Note: the PDK is modified. The flow below ran on ASAP7 with modified .lib files, in which the cells' delays, pin capacitances and power were randomly rescaled. The results are therefore not those of the original ASAP7. The other PDK files (.lef, .gds, wire RC) are unchanged.

### src/rtl/decode_stage.sv
// Registered RV32I decode stage with a main/skid register pair for full throughput under backpressure.
// Optional RV32M decode is enabled by defining RV32M_EN.
module decode_stage #(
    parameter int                      ADDRESS_BITS = 32,
    parameter logic [ADDRESS_BITS-1:0] RESET_PC     = '0
) (
    input  logic                    clock,
    input  logic                    reset_n,
    input  logic                    in_valid,
    output logic                    in_ready,
    input  logic [ADDRESS_BITS-1:0] PC,
    input  logic [31:0]             instruction,
    input  logic                    flush,
    output logic                    out_valid,
    input  logic                    out_ready,
    output logic [ADDRESS_BITS-1:0] pc_out,
    output logic [6:0]              opcode,
    output logic [6:0]              funct7,
    output logic [2:0]              funct3,
    output logic [4:0]              read_sel1,
    output logic [4:0]              read_sel2,
    output logic [4:0]              rd,
    output logic [31:0]             imm32,
    output logic                    wEn,
    output logic                    branch_op,
    output logic                    mem_wEn,
    output logic                    wb_sel,
    output logic                    op_B_sel,
    output logic [1:0]              op_A_sel,
    output logic [5:0]              ALU_Control,
    output logic [1:0]              MemSize,
    output logic                    illegal
);

    localparam logic [6:0] OPC_LUI    = 7'b0110111;
    localparam logic [6:0] OPC_AUIPC  = 7'b0010111;
    localparam logic [6:0] OPC_JAL    = 7'b1101111;
    localparam logic [6:0] OPC_JALR   = 7'b1100111;
    localparam logic [6:0] OPC_BRANCH = 7'b1100011;
    localparam logic [6:0] OPC_LOAD   = 7'b0000011;
    localparam logic [6:0] OPC_STORE  = 7'b0100011;
    localparam logic [6:0] OPC_OP_IMM = 7'b0010011;
    localparam logic [6:0] OPC_OP     = 7'b0110011;

    typedef struct packed {
        logic [ADDRESS_BITS-1:0] pc;
        logic [6:0]              opcode;
        logic [6:0]              funct7;
        logic [2:0]              funct3;
        logic [4:0]              rs1;
        logic [4:0]              rs2;
        logic [4:0]              rd;
        logic [31:0]             imm;
        logic                    wen;
        logic                    br;
        logic                    mwen;
        logic                    wb;
        logic                    opb;
        logic [1:0]              opa;
        logic [5:0]              alu;
        logic [1:0]              msize;
        logic                    ill;
    } bundle_t;

    function automatic bundle_t decode(input logic [31:0] ins, input logic [ADDRESS_BITS-1:0] pc);
        bundle_t    b;
        logic [2:0] f3;
        logic [6:0] f7;
        b        = '0;
        f3       = ins[14:12];
        f7       = ins[31:25];
        b.pc     = pc;
        b.opcode = ins[6:0];
        b.funct7 = f7;
        b.funct3 = f3;
        b.rs1    = ins[19:15];
        b.rs2    = ins[24:20];
        b.rd     = ins[11:7];
        case (ins[6:0])
            OPC_OP: begin
                b.wen = 1'b1;
                // Bit 30 only distinguishes SUB from ADD and SRA from SRL.
                if (f7 == 7'b0000000 || f7 == 7'b0100000)
                    b.alu = {2'b00, (ins[30] && (f3 == 3'b000 || f3 == 3'b101)), f3};
`ifdef RV32M_EN
                else if (f7 == 7'b0000001)
                    b.alu = {3'b100, f3};
`endif
                else
                    b.ill = 1'b1;
            end
            OPC_OP_IMM: begin
                b.wen = 1'b1;
                b.opb = 1'b1;
                b.imm = {{20{ins[31]}}, ins[31:20]};
                b.alu = {2'b00, (ins[30] && f3 == 3'b101), f3};
            end
            OPC_LOAD: begin
                b.wen   = 1'b1;
                b.wb    = 1'b1;
                b.opb   = 1'b1;
                b.imm   = {{20{ins[31]}}, ins[31:20]};
                b.msize = f3[1:0];
                b.ill   = (f3 == 3'b011) || (f3 == 3'b110) || (f3 == 3'b111);
            end
            OPC_STORE: begin
                b.mwen  = 1'b1;
                b.opb   = 1'b1;
                b.imm   = {{20{ins[31]}}, ins[31:25], ins[11:7]};
                b.msize = f3[1:0];
                b.ill   = (f3 >= 3'b011);
            end
            OPC_BRANCH: begin
                b.br  = 1'b1;
                b.imm = {{19{ins[31]}}, ins[31], ins[7], ins[30:25], ins[11:8], 1'b0};
                b.alu = {3'b010, f3};
                b.ill = (f3 == 3'b010) || (f3 == 3'b011);
            end
            OPC_LUI: begin
                b.wen = 1'b1;
                b.opb = 1'b1;
                b.opa = 2'b11;
                b.imm = {ins[31:12], 12'h000};
            end
            OPC_AUIPC: begin
                b.wen = 1'b1;
                b.opb = 1'b1;
                b.opa = 2'b01;
                b.imm = {ins[31:12], 12'h000};
            end
            OPC_JAL: begin
                b.wen = 1'b1;
                b.opb = 1'b1;
                b.opa = 2'b10;
                b.imm = {{11{ins[31]}}, ins[31], ins[19:12], ins[20], ins[30:21], 1'b0};
                b.alu = 6'b011111;
            end
            OPC_JALR: begin
                b.wen = 1'b1;
                b.opb = 1'b1;
                b.opa = 2'b10;
                b.imm = {{20{ins[31]}}, ins[31:20]};
                b.alu = 6'b111111;
            end
            default: b.ill = 1'b1;
        endcase
        // Illegal instructions still flow through but must not change architectural state.
        if (b.ill) begin
            b.wen  = 1'b0;
            b.mwen = 1'b0;
            b.br   = 1'b0;
            b.alu  = 6'b000000;
        end
        return b;
    endfunction

    bundle_t dec_p0;
    bundle_t skid_p0;
    bundle_t main_p1;
    logic    vld_p0;
    logic    vld_p1;
    logic    accept;

    assign dec_p0   = decode(instruction, PC);
    assign in_ready = !vld_p0 && reset_n;
    assign accept   = in_valid && in_ready;

    // Stage boundary: decoded bundle lands in main, or in skid when main is stalled.
    always_ff @(posedge clock or negedge reset_n) begin
        if (!reset_n) begin
            vld_p0     <= 1'b0;
            vld_p1     <= 1'b0;
            skid_p0    <= '0;
            main_p1    <= '0;
            main_p1.pc <= RESET_PC;
        end else if (flush) begin
            vld_p0 <= 1'b0;
            vld_p1 <= 1'b0;
        end else if (vld_p0) begin
            if (out_ready) begin
                main_p1 <= skid_p0;
                vld_p0  <= 1'b0;
            end
        end else if (accept) begin
            if (!vld_p1 || out_ready) begin
                main_p1 <= dec_p0;
                vld_p1  <= 1'b1;
            end else begin
                skid_p0 <= dec_p0;
                vld_p0  <= 1'b1;
            end
        end else if (vld_p1 && out_ready) begin
            vld_p1 <= 1'b0;
        end
    end

    assign out_valid   = vld_p1;
    assign pc_out      = main_p1.pc;
    assign opcode      = main_p1.opcode;
    assign funct7      = main_p1.funct7;
    assign funct3      = main_p1.funct3;
    assign read_sel1   = main_p1.rs1;
    assign read_sel2   = main_p1.rs2;
    assign rd          = main_p1.rd;
    assign imm32       = main_p1.imm;
    assign wEn         = main_p1.wen;
    assign branch_op   = main_p1.br;
    assign mem_wEn     = main_p1.mwen;
    assign wb_sel      = main_p1.wb;
    assign op_B_sel    = main_p1.opb;
    assign op_A_sel    = main_p1.opa;
    assign ALU_Control = main_p1.alu;
    assign MemSize     = main_p1.msize;
    assign illegal     = main_p1.ill;

endmodule
### config.mk
export PLATFORM = asap7
export DESIGN_NAME = decode_stage
export DESIGN_NICKNAME = d
export VERILOG_FILES = /design/src/rtl/decode_stage.sv
export SDC_FILE = /design/constraint.sdc
export NUM_CORES = 1
export LEC_CHECK = 0
export CAP_MARGIN = 0
export CORE_AREA = 0.5 0.5 24.1 18.5
export CORNER = TC
export CTS_BUF_LIST = BUFx2_ASAP7_75t_R
export DETAILED_ROUTE_END_ITERATION = 10
export DIE_AREA = 0 0 24.6 19
export DONT_BUFFER_PORTS = 1
export GPL_TIMING_DRIVEN = 1
export PLACE_DENSITY_LB_ADDON = 0.12
export SYNTH_ARGS = -nofsm -noshare
export SYNTH_HDL_FRONTEND = slang
export SYNTH_SLANG_ARGS = --single-unit
export TC_NLDM_LIB_FILES = /design/modified/asap7sc7p5t_AO_RVT_TT_nldm_211120.lib /design/modified/asap7sc7p5t_INVBUF_RVT_TT_nldm_220122.lib /design/modified/asap7sc7p5t_OA_RVT_TT_nldm_211120.lib /design/modified/asap7sc7p5t_SIMPLE_RVT_TT_nldm_211120.lib /design/modified/asap7sc7p5t_SEQ_RVT_TT_nldm_220123.lib
### constraint.sdc
# times in ps, capacitances in fF
create_clock -name clock -period 390 [get_ports clock]
set_clock_uncertainty 15 [all_clocks]
set_input_delay 58.5 -clock clock [delete_from_list [all_inputs] [get_ports clock]]
set_output_delay 58.5 -clock clock [all_outputs]
set_load 1 [all_outputs]
### asap7_excerpts/config.mk
# From asap7/config.mk (excerpt)
# The design's config.mk overrides what is set with ?=.
export DONT_USE_CELLS          = *x1p*_ASAP7* *xp*_ASAP7*
export DONT_USE_CELLS          += SDF* ICG*
export IO_PLACER_H             ?= M4
export IO_PLACER_V             ?= M5
export MIN_ROUTING_LAYER       ?= M2
export MIN_CLK_ROUTING_LAYER   ?= M4
export MAX_ROUTING_LAYER       ?= M7
### asap7_excerpts/tech.lef
# From asap7/lef/asap7_tech_1x_201209.lef (excerpt)
LAYER M1
  TYPE ROUTING ;
  DIRECTION VERTICAL ;
  PITCH 0.036 ;
  WIDTH 0.018 ;
END M1
LAYER M2
  TYPE ROUTING ;
  DIRECTION HORIZONTAL ;
  WIDTH 0.018 ;
  PITCH 0.045 0.036 ;
END M2
LAYER M3
  TYPE ROUTING ;
  DIRECTION VERTICAL ;
  PITCH 0.036 ;
  WIDTH 0.018 ;
END M3
LAYER M4
  TYPE ROUTING ;
  DIRECTION HORIZONTAL ;
  PITCH 0.048 ;
  WIDTH 0.024 ;
END M4
LAYER M5
  TYPE ROUTING ;
  DIRECTION VERTICAL ;
  PITCH 0.048 ;
  WIDTH 0.024 ;
END M5
LAYER M6
  TYPE ROUTING ;
  DIRECTION HORIZONTAL ;
  PITCH 0.064 ;
  WIDTH 0.032 ;
END M6
LAYER M7
  TYPE ROUTING ;
  DIRECTION VERTICAL ;
  PITCH 0.064 ;
  WIDTH 0.032 ;
  TYPE ROUTING ;
  DIRECTION VERTICAL ;
END M7
# From asap7/lef/asap7sc7p5t_28_R_1x_220121a.lef (excerpt)
SITE asap7sc7p5t
  CLASS CORE ;
  SIZE 0.054 BY 0.270 ;
END asap7sc7p5t
### asap7_excerpts/setRC.tcl
# From asap7/setRC.tcl (excerpt)
# kohm/um and fF/um, for estimates until the routed wires are extracted.
set_layer_rc -layer M2 -resistance 4.62311E-02 -capacitance 1.84542E-01
set_layer_rc -layer M3 -resistance 3.63251E-02 -capacitance 1.53955E-01
set_layer_rc -layer M4 -resistance 2.03083E-02 -capacitance 1.89434E-01
set_layer_rc -layer M5 -resistance 1.93005E-02 -capacitance 1.71593E-01
set_layer_rc -layer M6 -resistance 1.18619E-02 -capacitance 1.76146E-01
set_layer_rc -layer M7 -resistance 1.25311E-02 -capacitance 1.47030E-01
set_wire_rc -signal -resistance 3.23151E-02 -capacitance 1.73323E-01
set_wire_rc -clock -resistance 5.13971E-02 -capacitance 1.44549E-01
### asap7_excerpts/modified/cells.lib
/* modified .lib (not the original values) */
/* Excerpt of the modified library that the flow read. Cells: for some kinds of gate, the type with
   the most total area after synthesis. It also covers part of the worst setup path after layout.
   Some of that path's arcs have their delay table, with only the index points near the path's slews
   and loads. Of an arc's conditions, only those that set its delay on the path are kept. The other
   tables are samples, cut to their first index points. All files have the units and conditions of
   the first. Everything else is left out. */
/* /design/modified/asap7sc7p5t_AO_RVT_TT_nldm_211120.lib (modified) */
library (asap7sc7p5t_AO_RVT_TT_nldm_211120) {
  delay_model : table_lookup;
  capacitive_load_unit (1,ff);
  leakage_power_unit : "1pW";
  time_unit : "1ps";
  voltage_unit : "1V";
  input_threshold_pct_fall : 50;
  input_threshold_pct_rise : 50;
  nom_voltage : 0.7;
  output_threshold_pct_fall : 50;
  output_threshold_pct_rise : 50;
  slew_lower_threshold_pct_fall : 10;
  slew_lower_threshold_pct_rise : 10;
  slew_upper_threshold_pct_fall : 90;
  slew_upper_threshold_pct_rise : 90;
  lu_table_template (delay_template_7x7_x1) {
    variable_1 : input_net_transition;
    variable_2 : total_output_net_capacitance;
  }
  power_lut_template (power_template_7x7_x1) {
    variable_1 : input_transition_time;
    variable_2 : total_output_net_capacitance;
  }
  cell (AO21x1_ASAP7_75t_R) {
    area : 0.08748;
    leakage_power () {
      value : 257.226;
    }
    pin (Y) {
      direction : output;
      function : "(A1 * A2) + (B)";
      max_capacitance : 46.08;
      internal_power () {
        related_pin : "B";
        when : "(!A1 * !A2)";
        rise_power (power_template_7x7_x1) {
          index_1 ("5, 10");
          index_2 ("0.72, 1.44, 2.88");
          values ( \
            "0.151608, 0.157689, 0.162667", \
            "0.145368, 0.151106, 0.156267" \
          );
        }
      }
    }
    pin (A1) {
      direction : input;
      capacitance : 0.633868;
    }
    pin (A2) {
      direction : input;
      capacitance : 0.649823;
    }
    pin (B) {
      direction : input;
      capacitance : 0.65064;
    }
  }
  cell (AOI211x1_ASAP7_75t_R) {
    area : 0.17496;
    pin (Y) {
      direction : output;
      function : "(!A1 * !B * !C) + (!A2 * !B * !C)";
      max_capacitance : 46.08;
      timing () {
        related_pin : "C";
        timing_sense : negative_unate;
        timing_type : combinational;
        when : "(!A1 * A2 * !B)";
        cell_fall (delay_template_7x7_x1) {
          index_1 ("40, 80");
          index_2 ("0.72, 1.44");
          values ( \
            "9.42401, 11.8873", \
            "12.4433, 15.8069" \
          );
        }
      }
    }
    pin (A1) {
      direction : input;
      capacitance : 0.936341;
    }
    pin (A2) {
      direction : input;
      capacitance : 1.03177;
    }
    pin (B) {
      direction : input;
      capacitance : 1.00397;
    }
    pin (C) {
      direction : input;
      capacitance : 1.09918;
    }
  }
}
/* /design/modified/asap7sc7p5t_INVBUF_RVT_TT_nldm_220122.lib (modified) */
library (asap7sc7p5t_INVBUF_RVT_TT_nldm_211120) {
  lu_table_template (delay_template_7x7_x1) {
    variable_1 : input_net_transition;
    variable_2 : total_output_net_capacitance;
  }
  cell (BUFx10_ASAP7_75t_R) {
    area : 0.20412;
    pin (Y) {
      direction : output;
      function : "A";
      max_capacitance : 368.64;
      timing () {
        related_pin : "A";
        timing_sense : positive_unate;
        timing_type : combinational;
        cell_fall (delay_template_7x7_x1) {
          index_1 ("20, 40, 80");
          index_2 ("46.08, 92.16");
          values ( \
            "44.8148, 61.1172", \
            "52.0084, 68.3419", \
            "63.7028, 80.0512" \
          );
        }
      }
    }
    pin (A) {
      direction : input;
      capacitance : 1.23108;
    }
  }
  cell (BUFx2_ASAP7_75t_R) {
    area : 0.0729;
    leakage_power () {
      value : 203.275;
    }
    pin (Y) {
      direction : output;
      function : "A";
      max_capacitance : 92.16;
    }
    pin (A) {
      direction : input;
      capacitance : 0.544965;
    }
  }
  cell (INVx1_ASAP7_75t_R) {
    area : 0.04374;
    leakage_power () {
      value : 112.549;
    }
    pin (Y) {
      direction : output;
      function : "!A";
      max_capacitance : 46.08;
      timing () {
        related_pin : "A";
        timing_sense : negative_unate;
        timing_type : combinational;
        cell_rise (delay_template_7x7_x1) {
          index_1 ("40, 80, 160");
          index_2 ("5.76, 11.52");
          values ( \
            "36.3653, 56.8868", \
            "49.4308, 70.9374", \
            "68.0414, 96.551" \
          );
        }
      }
    }
    pin (A) {
      direction : input;
      capacitance : 0.681921;
    }
  }
}
/* /design/modified/asap7sc7p5t_OA_RVT_TT_nldm_211120.lib (modified) */
library (asap7sc7p5t_OA_RVT_TT_nldm_211120) {
  lu_table_template (delay_template_7x7_x1) {
    variable_1 : input_net_transition;
    variable_2 : total_output_net_capacitance;
  }
  power_lut_template (power_template_7x7_x1) {
    variable_1 : input_transition_time;
    variable_2 : total_output_net_capacitance;
  }
  cell (OA211x2_ASAP7_75t_R) {
    area : 0.11664;
    leakage_power () {
      value : 310.554;
    }
    pin (Y) {
      direction : output;
      function : "(A1 * B * C) + (A2 * B * C)";
      max_capacitance : 92.16;
      internal_power () {
        related_pin : "C";
        when : "(!A1 * A2 * B)";
        rise_power (power_template_7x7_x1) {
          index_1 ("5, 10");
          index_2 ("1.44, 2.88, 5.76");
          values ( \
            "0.302869, 0.312817, 0.325528", \
            "0.299696, 0.309869, 0.323453" \
          );
        }
      }
    }
    pin (A1) {
      direction : input;
      capacitance : 0.629639;
    }
    pin (A2) {
      direction : input;
      capacitance : 0.666811;
    }
    pin (B) {
      direction : input;
      capacitance : 0.508017;
    }
    pin (C) {
      direction : input;
      capacitance : 0.521746;
    }
  }
  cell (OAI22x1_ASAP7_75t_R) {
    area : 0.1458;
    pin (Y) {
      direction : output;
      function : "(!A1 * !A2) + (!B1 * !B2)";
      max_capacitance : 46.08;
      timing () {
        related_pin : "B1";
        timing_sense : negative_unate;
        timing_type : combinational;
        when : "(A1 * A2 * !B2)";
        cell_rise (delay_template_7x7_x1) {
          index_1 ("5, 10");
          index_2 ("0.72, 1.44, 2.88");
          values ( \
            "7.41693, 9.14817, 12.5793", \
            "8.23354, 9.96929, 13.4183" \
          );
        }
      }
    }
    pin (A1) {
      direction : input;
      capacitance : 1.38065;
    }
    pin (A2) {
      direction : input;
      capacitance : 1.55858;
    }
    pin (B1) {
      direction : input;
      capacitance : 1.26258;
    }
    pin (B2) {
      direction : input;
      capacitance : 1.44711;
    }
  }
}
/* /design/modified/asap7sc7p5t_SIMPLE_RVT_TT_nldm_211120.lib (modified) */
library (asap7sc7p5t_SIMPLE_RVT_TT_nldm_211120) {
  lu_table_template (delay_template_7x7_x1) {
    variable_1 : input_net_transition;
    variable_2 : total_output_net_capacitance;
  }
  cell (AND3x1_ASAP7_75t_R) {
    area : 0.08748;
    leakage_power () {
      value : 168.269;
    }
    pin (Y) {
      direction : output;
      function : "(A * B * C)";
      max_capacitance : 46.08;
      timing () {
        related_pin : "A";
        timing_sense : positive_unate;
        timing_type : combinational;
        cell_rise (delay_template_7x7_x1) {
          index_1 ("5, 10");
          index_2 ("0.72, 1.44");
          values ( \
            "15.9893, 18.7505", \
            "16.9353, 19.731" \
          );
        }
      }
    }
    pin (A) {
      direction : input;
      capacitance : 0.766682;
    }
    pin (B) {
      direction : input;
      capacitance : 0.71892;
    }
    pin (C) {
      direction : input;
      capacitance : 0.717977;
    }
  }
  cell (NAND2x1_ASAP7_75t_R) {
    area : 0.08748;
    leakage_power () {
      value : 197.981;
    }
    pin (Y) {
      direction : output;
      function : "(!A) + (!B)";
      max_capacitance : 46.08;
      timing () {
        related_pin : "A";
        timing_sense : negative_unate;
        timing_type : combinational;
        cell_rise (delay_template_7x7_x1) {
          index_1 ("5, 10, 20");
          index_2 ("0.72, 1.44, 2.88");
          values ( \
            "7.99037, 10.2728, 14.7246", \
            "9.31123, 11.6686, 16.1055", \
            "12.128, 14.441, 18.9328" \
          );
        }
      }
    }
    pin (A) {
      direction : input;
      capacitance : 0.960478;
    }
    pin (B) {
      direction : input;
      capacitance : 0.960621;
    }
  }
  cell (NOR2x1_ASAP7_75t_R) {
    area : 0.08748;
    leakage_power () {
      value : 147.713;
    }
    pin (Y) {
      direction : output;
      function : "(!A * !B)";
      max_capacitance : 46.08;
      timing () {
        related_pin : "A";
        timing_sense : negative_unate;
        timing_type : combinational;
        cell_rise (delay_template_7x7_x1) {
          index_1 ("5, 10");
          index_2 ("0.72, 1.44");
          values ( \
            "8.45149, 11.0064", \
            "9.82071, 12.3957" \
          );
        }
      }
    }
    pin (A) {
      direction : input;
      capacitance : 1.23167;
    }
    pin (B) {
      direction : input;
      capacitance : 1.25113;
    }
  }
  cell (OR3x1_ASAP7_75t_R) {
    area : 0.08748;
    leakage_power () {
      value : 248.942;
    }
    pin (Y) {
      direction : output;
      function : "(A) + (B) + (C)";
      max_capacitance : 46.08;
      timing () {
        related_pin : "A";
        timing_sense : positive_unate;
        timing_type : combinational;
        cell_rise (delay_template_7x7_x1) {
          index_1 ("5, 10");
          index_2 ("0.72, 1.44, 2.88");
          values ( \
            "10.1116, 12.4374, 16.8573", \
            "11.3851, 13.7065, 18.1334" \
          );
        }
      }
    }
    pin (A) {
      direction : input;
      capacitance : 0.739386;
    }
    pin (B) {
      direction : input;
      capacitance : 0.691328;
    }
    pin (C) {
      direction : input;
      capacitance : 0.691685;
    }
  }
  cell (TIEHIx1_ASAP7_75t_R) {
    area : 0.04374;
    leakage_power () {
      value : 1.58707;
    }
    pin (H) {
      direction : output;
      function : "1";
    }
  }
}
/* /design/modified/asap7sc7p5t_SEQ_RVT_TT_nldm_220123.lib (modified) */
library (asap7sc7p5t_SEQ_RVT_TT_nldm_220123) {
  lu_table_template (delay_template_7x7) {
    variable_1 : input_net_transition;
    variable_2 : total_output_net_capacitance;
  }
  power_lut_template (passive_power_template_7x1) {
    variable_1 : input_transition_time;
  }
  cell (DFFASRHQNx1_ASAP7_75t_R) {
    area : 0.37908;
    leakage_power () {
      value : 643.478;
    }
    pin (QN) {
      direction : output;
      function : "IQN";
      max_capacitance : 46.08;
      timing () {
        related_pin : "CLK";
        timing_sense : non_unate;
        timing_type : rising_edge;
        cell_fall (delay_template_7x7) {
          index_1 ("20, 40, 80");
          index_2 ("5.76, 11.52");
          values ( \
            "77.1639, 96.6231", \
            "82.2685, 101.741", \
            "89.6705, 109.147" \
          );
        }
      }
    }
    pin (CLK) {
      direction : input;
      capacitance : 0.671204;
      internal_power () {
        when : "(!D * !RESETN * !SETN * !QN)";
        rise_power (passive_power_template_7x1) {
          index_1 ("5, 10, 20");
          values ( \
            "0.38183, 0.377674, 0.370696" \
          );
        }
      }
    }
    pin (D) {
      direction : input;
      capacitance : 0.814435;
    }
    pin (RESETN) {
      direction : input;
      capacitance : 1.0727;
    }
    pin (SETN) {
      direction : input;
      capacitance : 1.5652;
    }
    ff (IQN,IQNN) {
      clear : "!SETN";
      clocked_on : "CLK";
      next_state : "!D";
      preset : "!RESETN";
    }
  }
}
The following results are with the modified .lib, not the original.
### Cells and area after synthesis, for the excerpt's cell types

Cells by type:

| cell | count | area of all instances (µm²) |
|---|---|---|
| DFFASRHQNx1 | 226 | 85.672 |
| OA211x2 | 94 | 10.964 |
| AO21x1 | 114 | 9.973 |
| NAND2x1 | 89 | 7.786 |
| INVx1 | 154 | 6.736 |
| NOR2x1 | 71 | 6.211 |
| BUFx2 | 65 | 4.738 |
| OR3x1 | 32 | 2.799 |
| AND3x1 | 17 | 1.487 |
| OAI22x1 | 9 | 1.312 |
| AOI211x1 | 2 | 0.350 |
| TIEHIx1 | 1 | 0.044 |
| other types (22) | 249 | 27.440 |
| all cells | 1,123 | 165.512 |

### Slew, load and delay along the final worst setup path

With extracted wires. A load is pins plus wire; the timer also models wire resistance, so a delay can differ from the table's value at that load.

| start of the path | value |
|---|---|
| path kind | reg2reg |
| launch clock arrival | 107.5 ps |

Arc by arc:

| cell | timing arc | edges | wire delay to the input (ps) | input slew (ps) | fanout | output load (fF) | arc delay (ps) | output arrival (ps) |
|---|---|---|---|---|---|---|---|---|
| DFFASRHQNx1 | CLK to QN | rise to fall | 0.0 | 30.6 | 7 | 6.85 | 83.1 | 190.6 |
| BUFx10 | A to Y | fall to fall | 1.0 | 59.3 | 65 | 66.00 | 57.7 | 249.3 |
| INVx1 | A to Y | fall to rise | 19.2 | 85.3 | 8 | 6.83 | 54.5 | 323.0 |
| BUFx3 | A to Y | rise to rise | 0.5 | 70.2 | 17 | 17.40 | 51.5 | 375.0 |
| AOI211x1 | C to Y | rise to fall | 6.8 | 65.8 | 1 | 0.71 | 11.3 | 393.1 |
| BUFx2 | A to Y | fall to fall | 0.1 | 14.1 | 1 | 1.36 | 22.1 | 415.2 |
| OAI22x1 | B1 to Y | fall to rise | 0.1 | 9.7 | 1 | 0.76 | 8.3 | 423.6 |
| BUFx2 | A to Y | rise to rise | 0.1 | 17.2 | 1 | 0.98 | 20.8 | 444.5 |

| end of the path | value |
|---|---|
| arrival time | 444.5 ps |
| data required time | 466.8 ps |
| slack | 22.2 ps |

The following results are with the modified .lib, not the original.
==> run_results.csv <==
group,metric,value,unit
status,status,"finished with violations",
status,violations,"slew limit",
setup_path,crit_path_start_kind,"flop",
floorplan,die_h,19,um
sta,rsz0062_at_grt,"false",
power_and_ir_drop,power_density,11900,mW/mm2
floorplan,start_util,39.4,%
sta,hold_viol_final,0,
floorplan,num_rows,66,
place,gp_congestion,0.549,
drt,drt-pass1-iter-count,4,
floorplan,die_area,467,um2
cts,cts_htree_levels,2,
floorplan,core,420,um2
cells_and_area,syn_to_final_growth,28.2,%
floorplan,chipWidth,24.6,um
yosys,synth_warnings,1,
place,placed_area,175,um2
yosys,synthArstFlopShare,100,%
grt,grt_pass1_vias,11600,
sta,fin_tns_setup,0,ps
cells_and_area,antenna_cells,0,
cts,clkLatencyLatePin,108,ps
hold_path,hp-class,"in2async",
drt,drt_wl_total,4280,um
grt,grt.overflow.total,0,
grt,grt_use_total,10.7,%
yosys,synth_cell_types,34,
yosys,syn_avg_cell_area,0.147,um2
drt,vias,13400,
sta,setup_viol,0,
cells_and_area,fill_cells,2353,
sta,hold_slack,10.7,ps
setup_path,end_kind,"flop",
cells_and_area,final_common_cell,"BUFx2",
cts,post_cts_resized,0,
drt,wl_per_cell,2.23,um
place,place_hpwl,2520,um
setup_path,cp_data_arrival_time,445,ps
sta,period_share,94.3,%
cells_and_area,fin_area,212,um2
sta,worstMarginPinSlew,386,ps
power_and_ir_drop,total_power,2.53,mW
yosys,synth_cells,1123,
yosys,ys.flop_type,"DFFASRHQNx1",
cells_and_area,final_cell_mix,"BUFx2 (467), DFFASRHQNx1 (226), TIEHIx1 (226)",
job,maxCapViolations,0,
power_and_ir_drop,peakVddDrop,2.42,mV
grt,grt_max_degree,229,
place,io_buffers,0,
yosys,ys_seq_area_share,51.8,%
cts,cts.sink_count,226,
sta,period_minus_slack,368,ps
cells_and_area,regArea,85.7,um2
drt,antenna_left,0,
sta,drv_slew,43,
setup_path,required,467,ps
sta,slew_headroom,-20.5,%
grt,grt_pass1_wl,6410,um
setup_path,path_class,"reg2reg",
cts,cts_buffers,50,
drt,first_iter_violations,251,
floorplan,pin_count,183,
sta,fmaxAchievable,2720,MHz
cells_and_area,multi_input_area,65.7,um2
cts,cts_tree,"done",
yosys,syn_area,166,um2
cts,cts-root-buf,"BUFx2",
setup_path,cp_max_fo,65,
cells_and_area,drive_gt1_share,38.8,%
yosys,ys_seq_elements,226,
drt,viasPerCell,7.00,
drt,drc,0,
cts,path_clk_slew,31,ps
power_and_ir_drop,p_leak,291,nW
cells_and_area,final_nets,1827,
cts,cts_buffer_depth,3,
## cell usage after synthesis, types with 9 or more instances
master | n | share of area [%]
AO221x1 | 9 | 0.79
DFFASRHQNx1 | 226 | 52
AO21x1 | 114 | 6.0
OA211x2 | 94 | 6.6
OAI22x1 | 9 | 0.79
AND3x1 | 17 | 0.90
INVx1 | 154 | 4.1
NOR2x1 | 71 | 3.8
BUFx3 | 13 | 0.69
OR3x1 | 32 | 1.7
BUFx2 | 65 | 2.9
OA21x2 | 44 | 2.7
OAI21x1 | 12 | 0.85
AOI21x1 | 75 | 5.3
AND2x2 | 11 | 0.58
NAND2x1 | 89 | 4.7
OR2x2 | 31 | 1.6
## metal layers
layer	vias to the layer above	track usage [%]	routed length, um
M3	817	20.0	1980
M7	-	0	6
M6	2	0	0
M4	204	2.87	397
M5	2	2.81	160
M1	4822	-	-
M2	7590	27.0	1730
## path summary, 6_finish.rpt
kind | start | endpoint | slack, ps | cells after the start
min in group clock | instruction[5] | mem_wEn$_DFFE_PN0P_ | 11 | 4
setup reg to reg | vld_p0$_DFF_PN0_ | imm32[0]$_DFFE_PN0P_ | 22 | 7
max in group asynchronous | reset_n | read_sel2[4]$_DFFE_PN0P_ | 209 | 4
hold reg to reg | funct7[1]$_DFFE_PN0P_ | funct7[1]$_DFFE_PN0P_ | 32 | 1
hold / removal | reset_n | skid_p0[99]$_DFFE_PN0P_ | 11 | 4
setup / recovery | vld_p0$_DFF_PN0_ | imm32[0]$_DFFE_PN0P_ | 22 | 7
## critical path: stages (launching register included)
cell and delay, ps:
DFFASRHQNx1 83, BUFx10 58, INVx1 55, BUFx3 51
AOI211x1 11, BUFx2 22, OAI22x1 8, BUFx2 21
## power breakdown
group	internal (mW)	switching [mW]	total (mW)	leakage [nW]
Sequential	1.13	0.112	1.25	92.0
Combinational	0.442	0.252	0.695	192
Clock	0.261	0.332	0.594	7.21
Total	1.84	0.697	2.53	291
## state kept, by name, summed over array words and instances (netlist names)
signal       count
opcode           7
op_B_sel         1
illegal          1
out_valid        1
ALU_Control      6
read_sel2        5
wEn              1
imm32           32
funct3           3
op_A_sel         2
branch_op        1
vld_p0           1
skid_p0        112
wb_sel           1
rd               5
mem_wEn          1
pc_out          32
read_sel1        5
MemSize          2
funct7           7
## kinds of logic after synthesis
group	share of synthesized area, %
compound gates	24.8
flops	51.8
other cells	0.0264
simple gates	14.9
buf+inv	8.54
## stage by stage
stage / util, % / cells / worst slack, ps
floorplan: - / 1348 / 131
global placement: 41.8 / 1418 / 52.8
detailed placement: 41.8 / 1418 / 48.2
CTS: 48.3 / 1802 / 36.2
global route: 50.6 / 1919 / 11.6
finish: 50.6 / 1919 / 22.2
## layout make-up
cell class,count,share of cell area (%)
timing repair buffer,446,16.5
clock inverter,30,0.660
multi-input combinational,651,31.0
clock buffer,51,1.75
tie,226,4.66
tap,132,1.81
sequential,226,40.4
inverter,157,3.27
## timing repair
item,in CTS,in global routing
hold buffers,303,115
endpoints found under the hold margin,452,390
setup buffers,0,0
(Power assumes the default switching activity.)
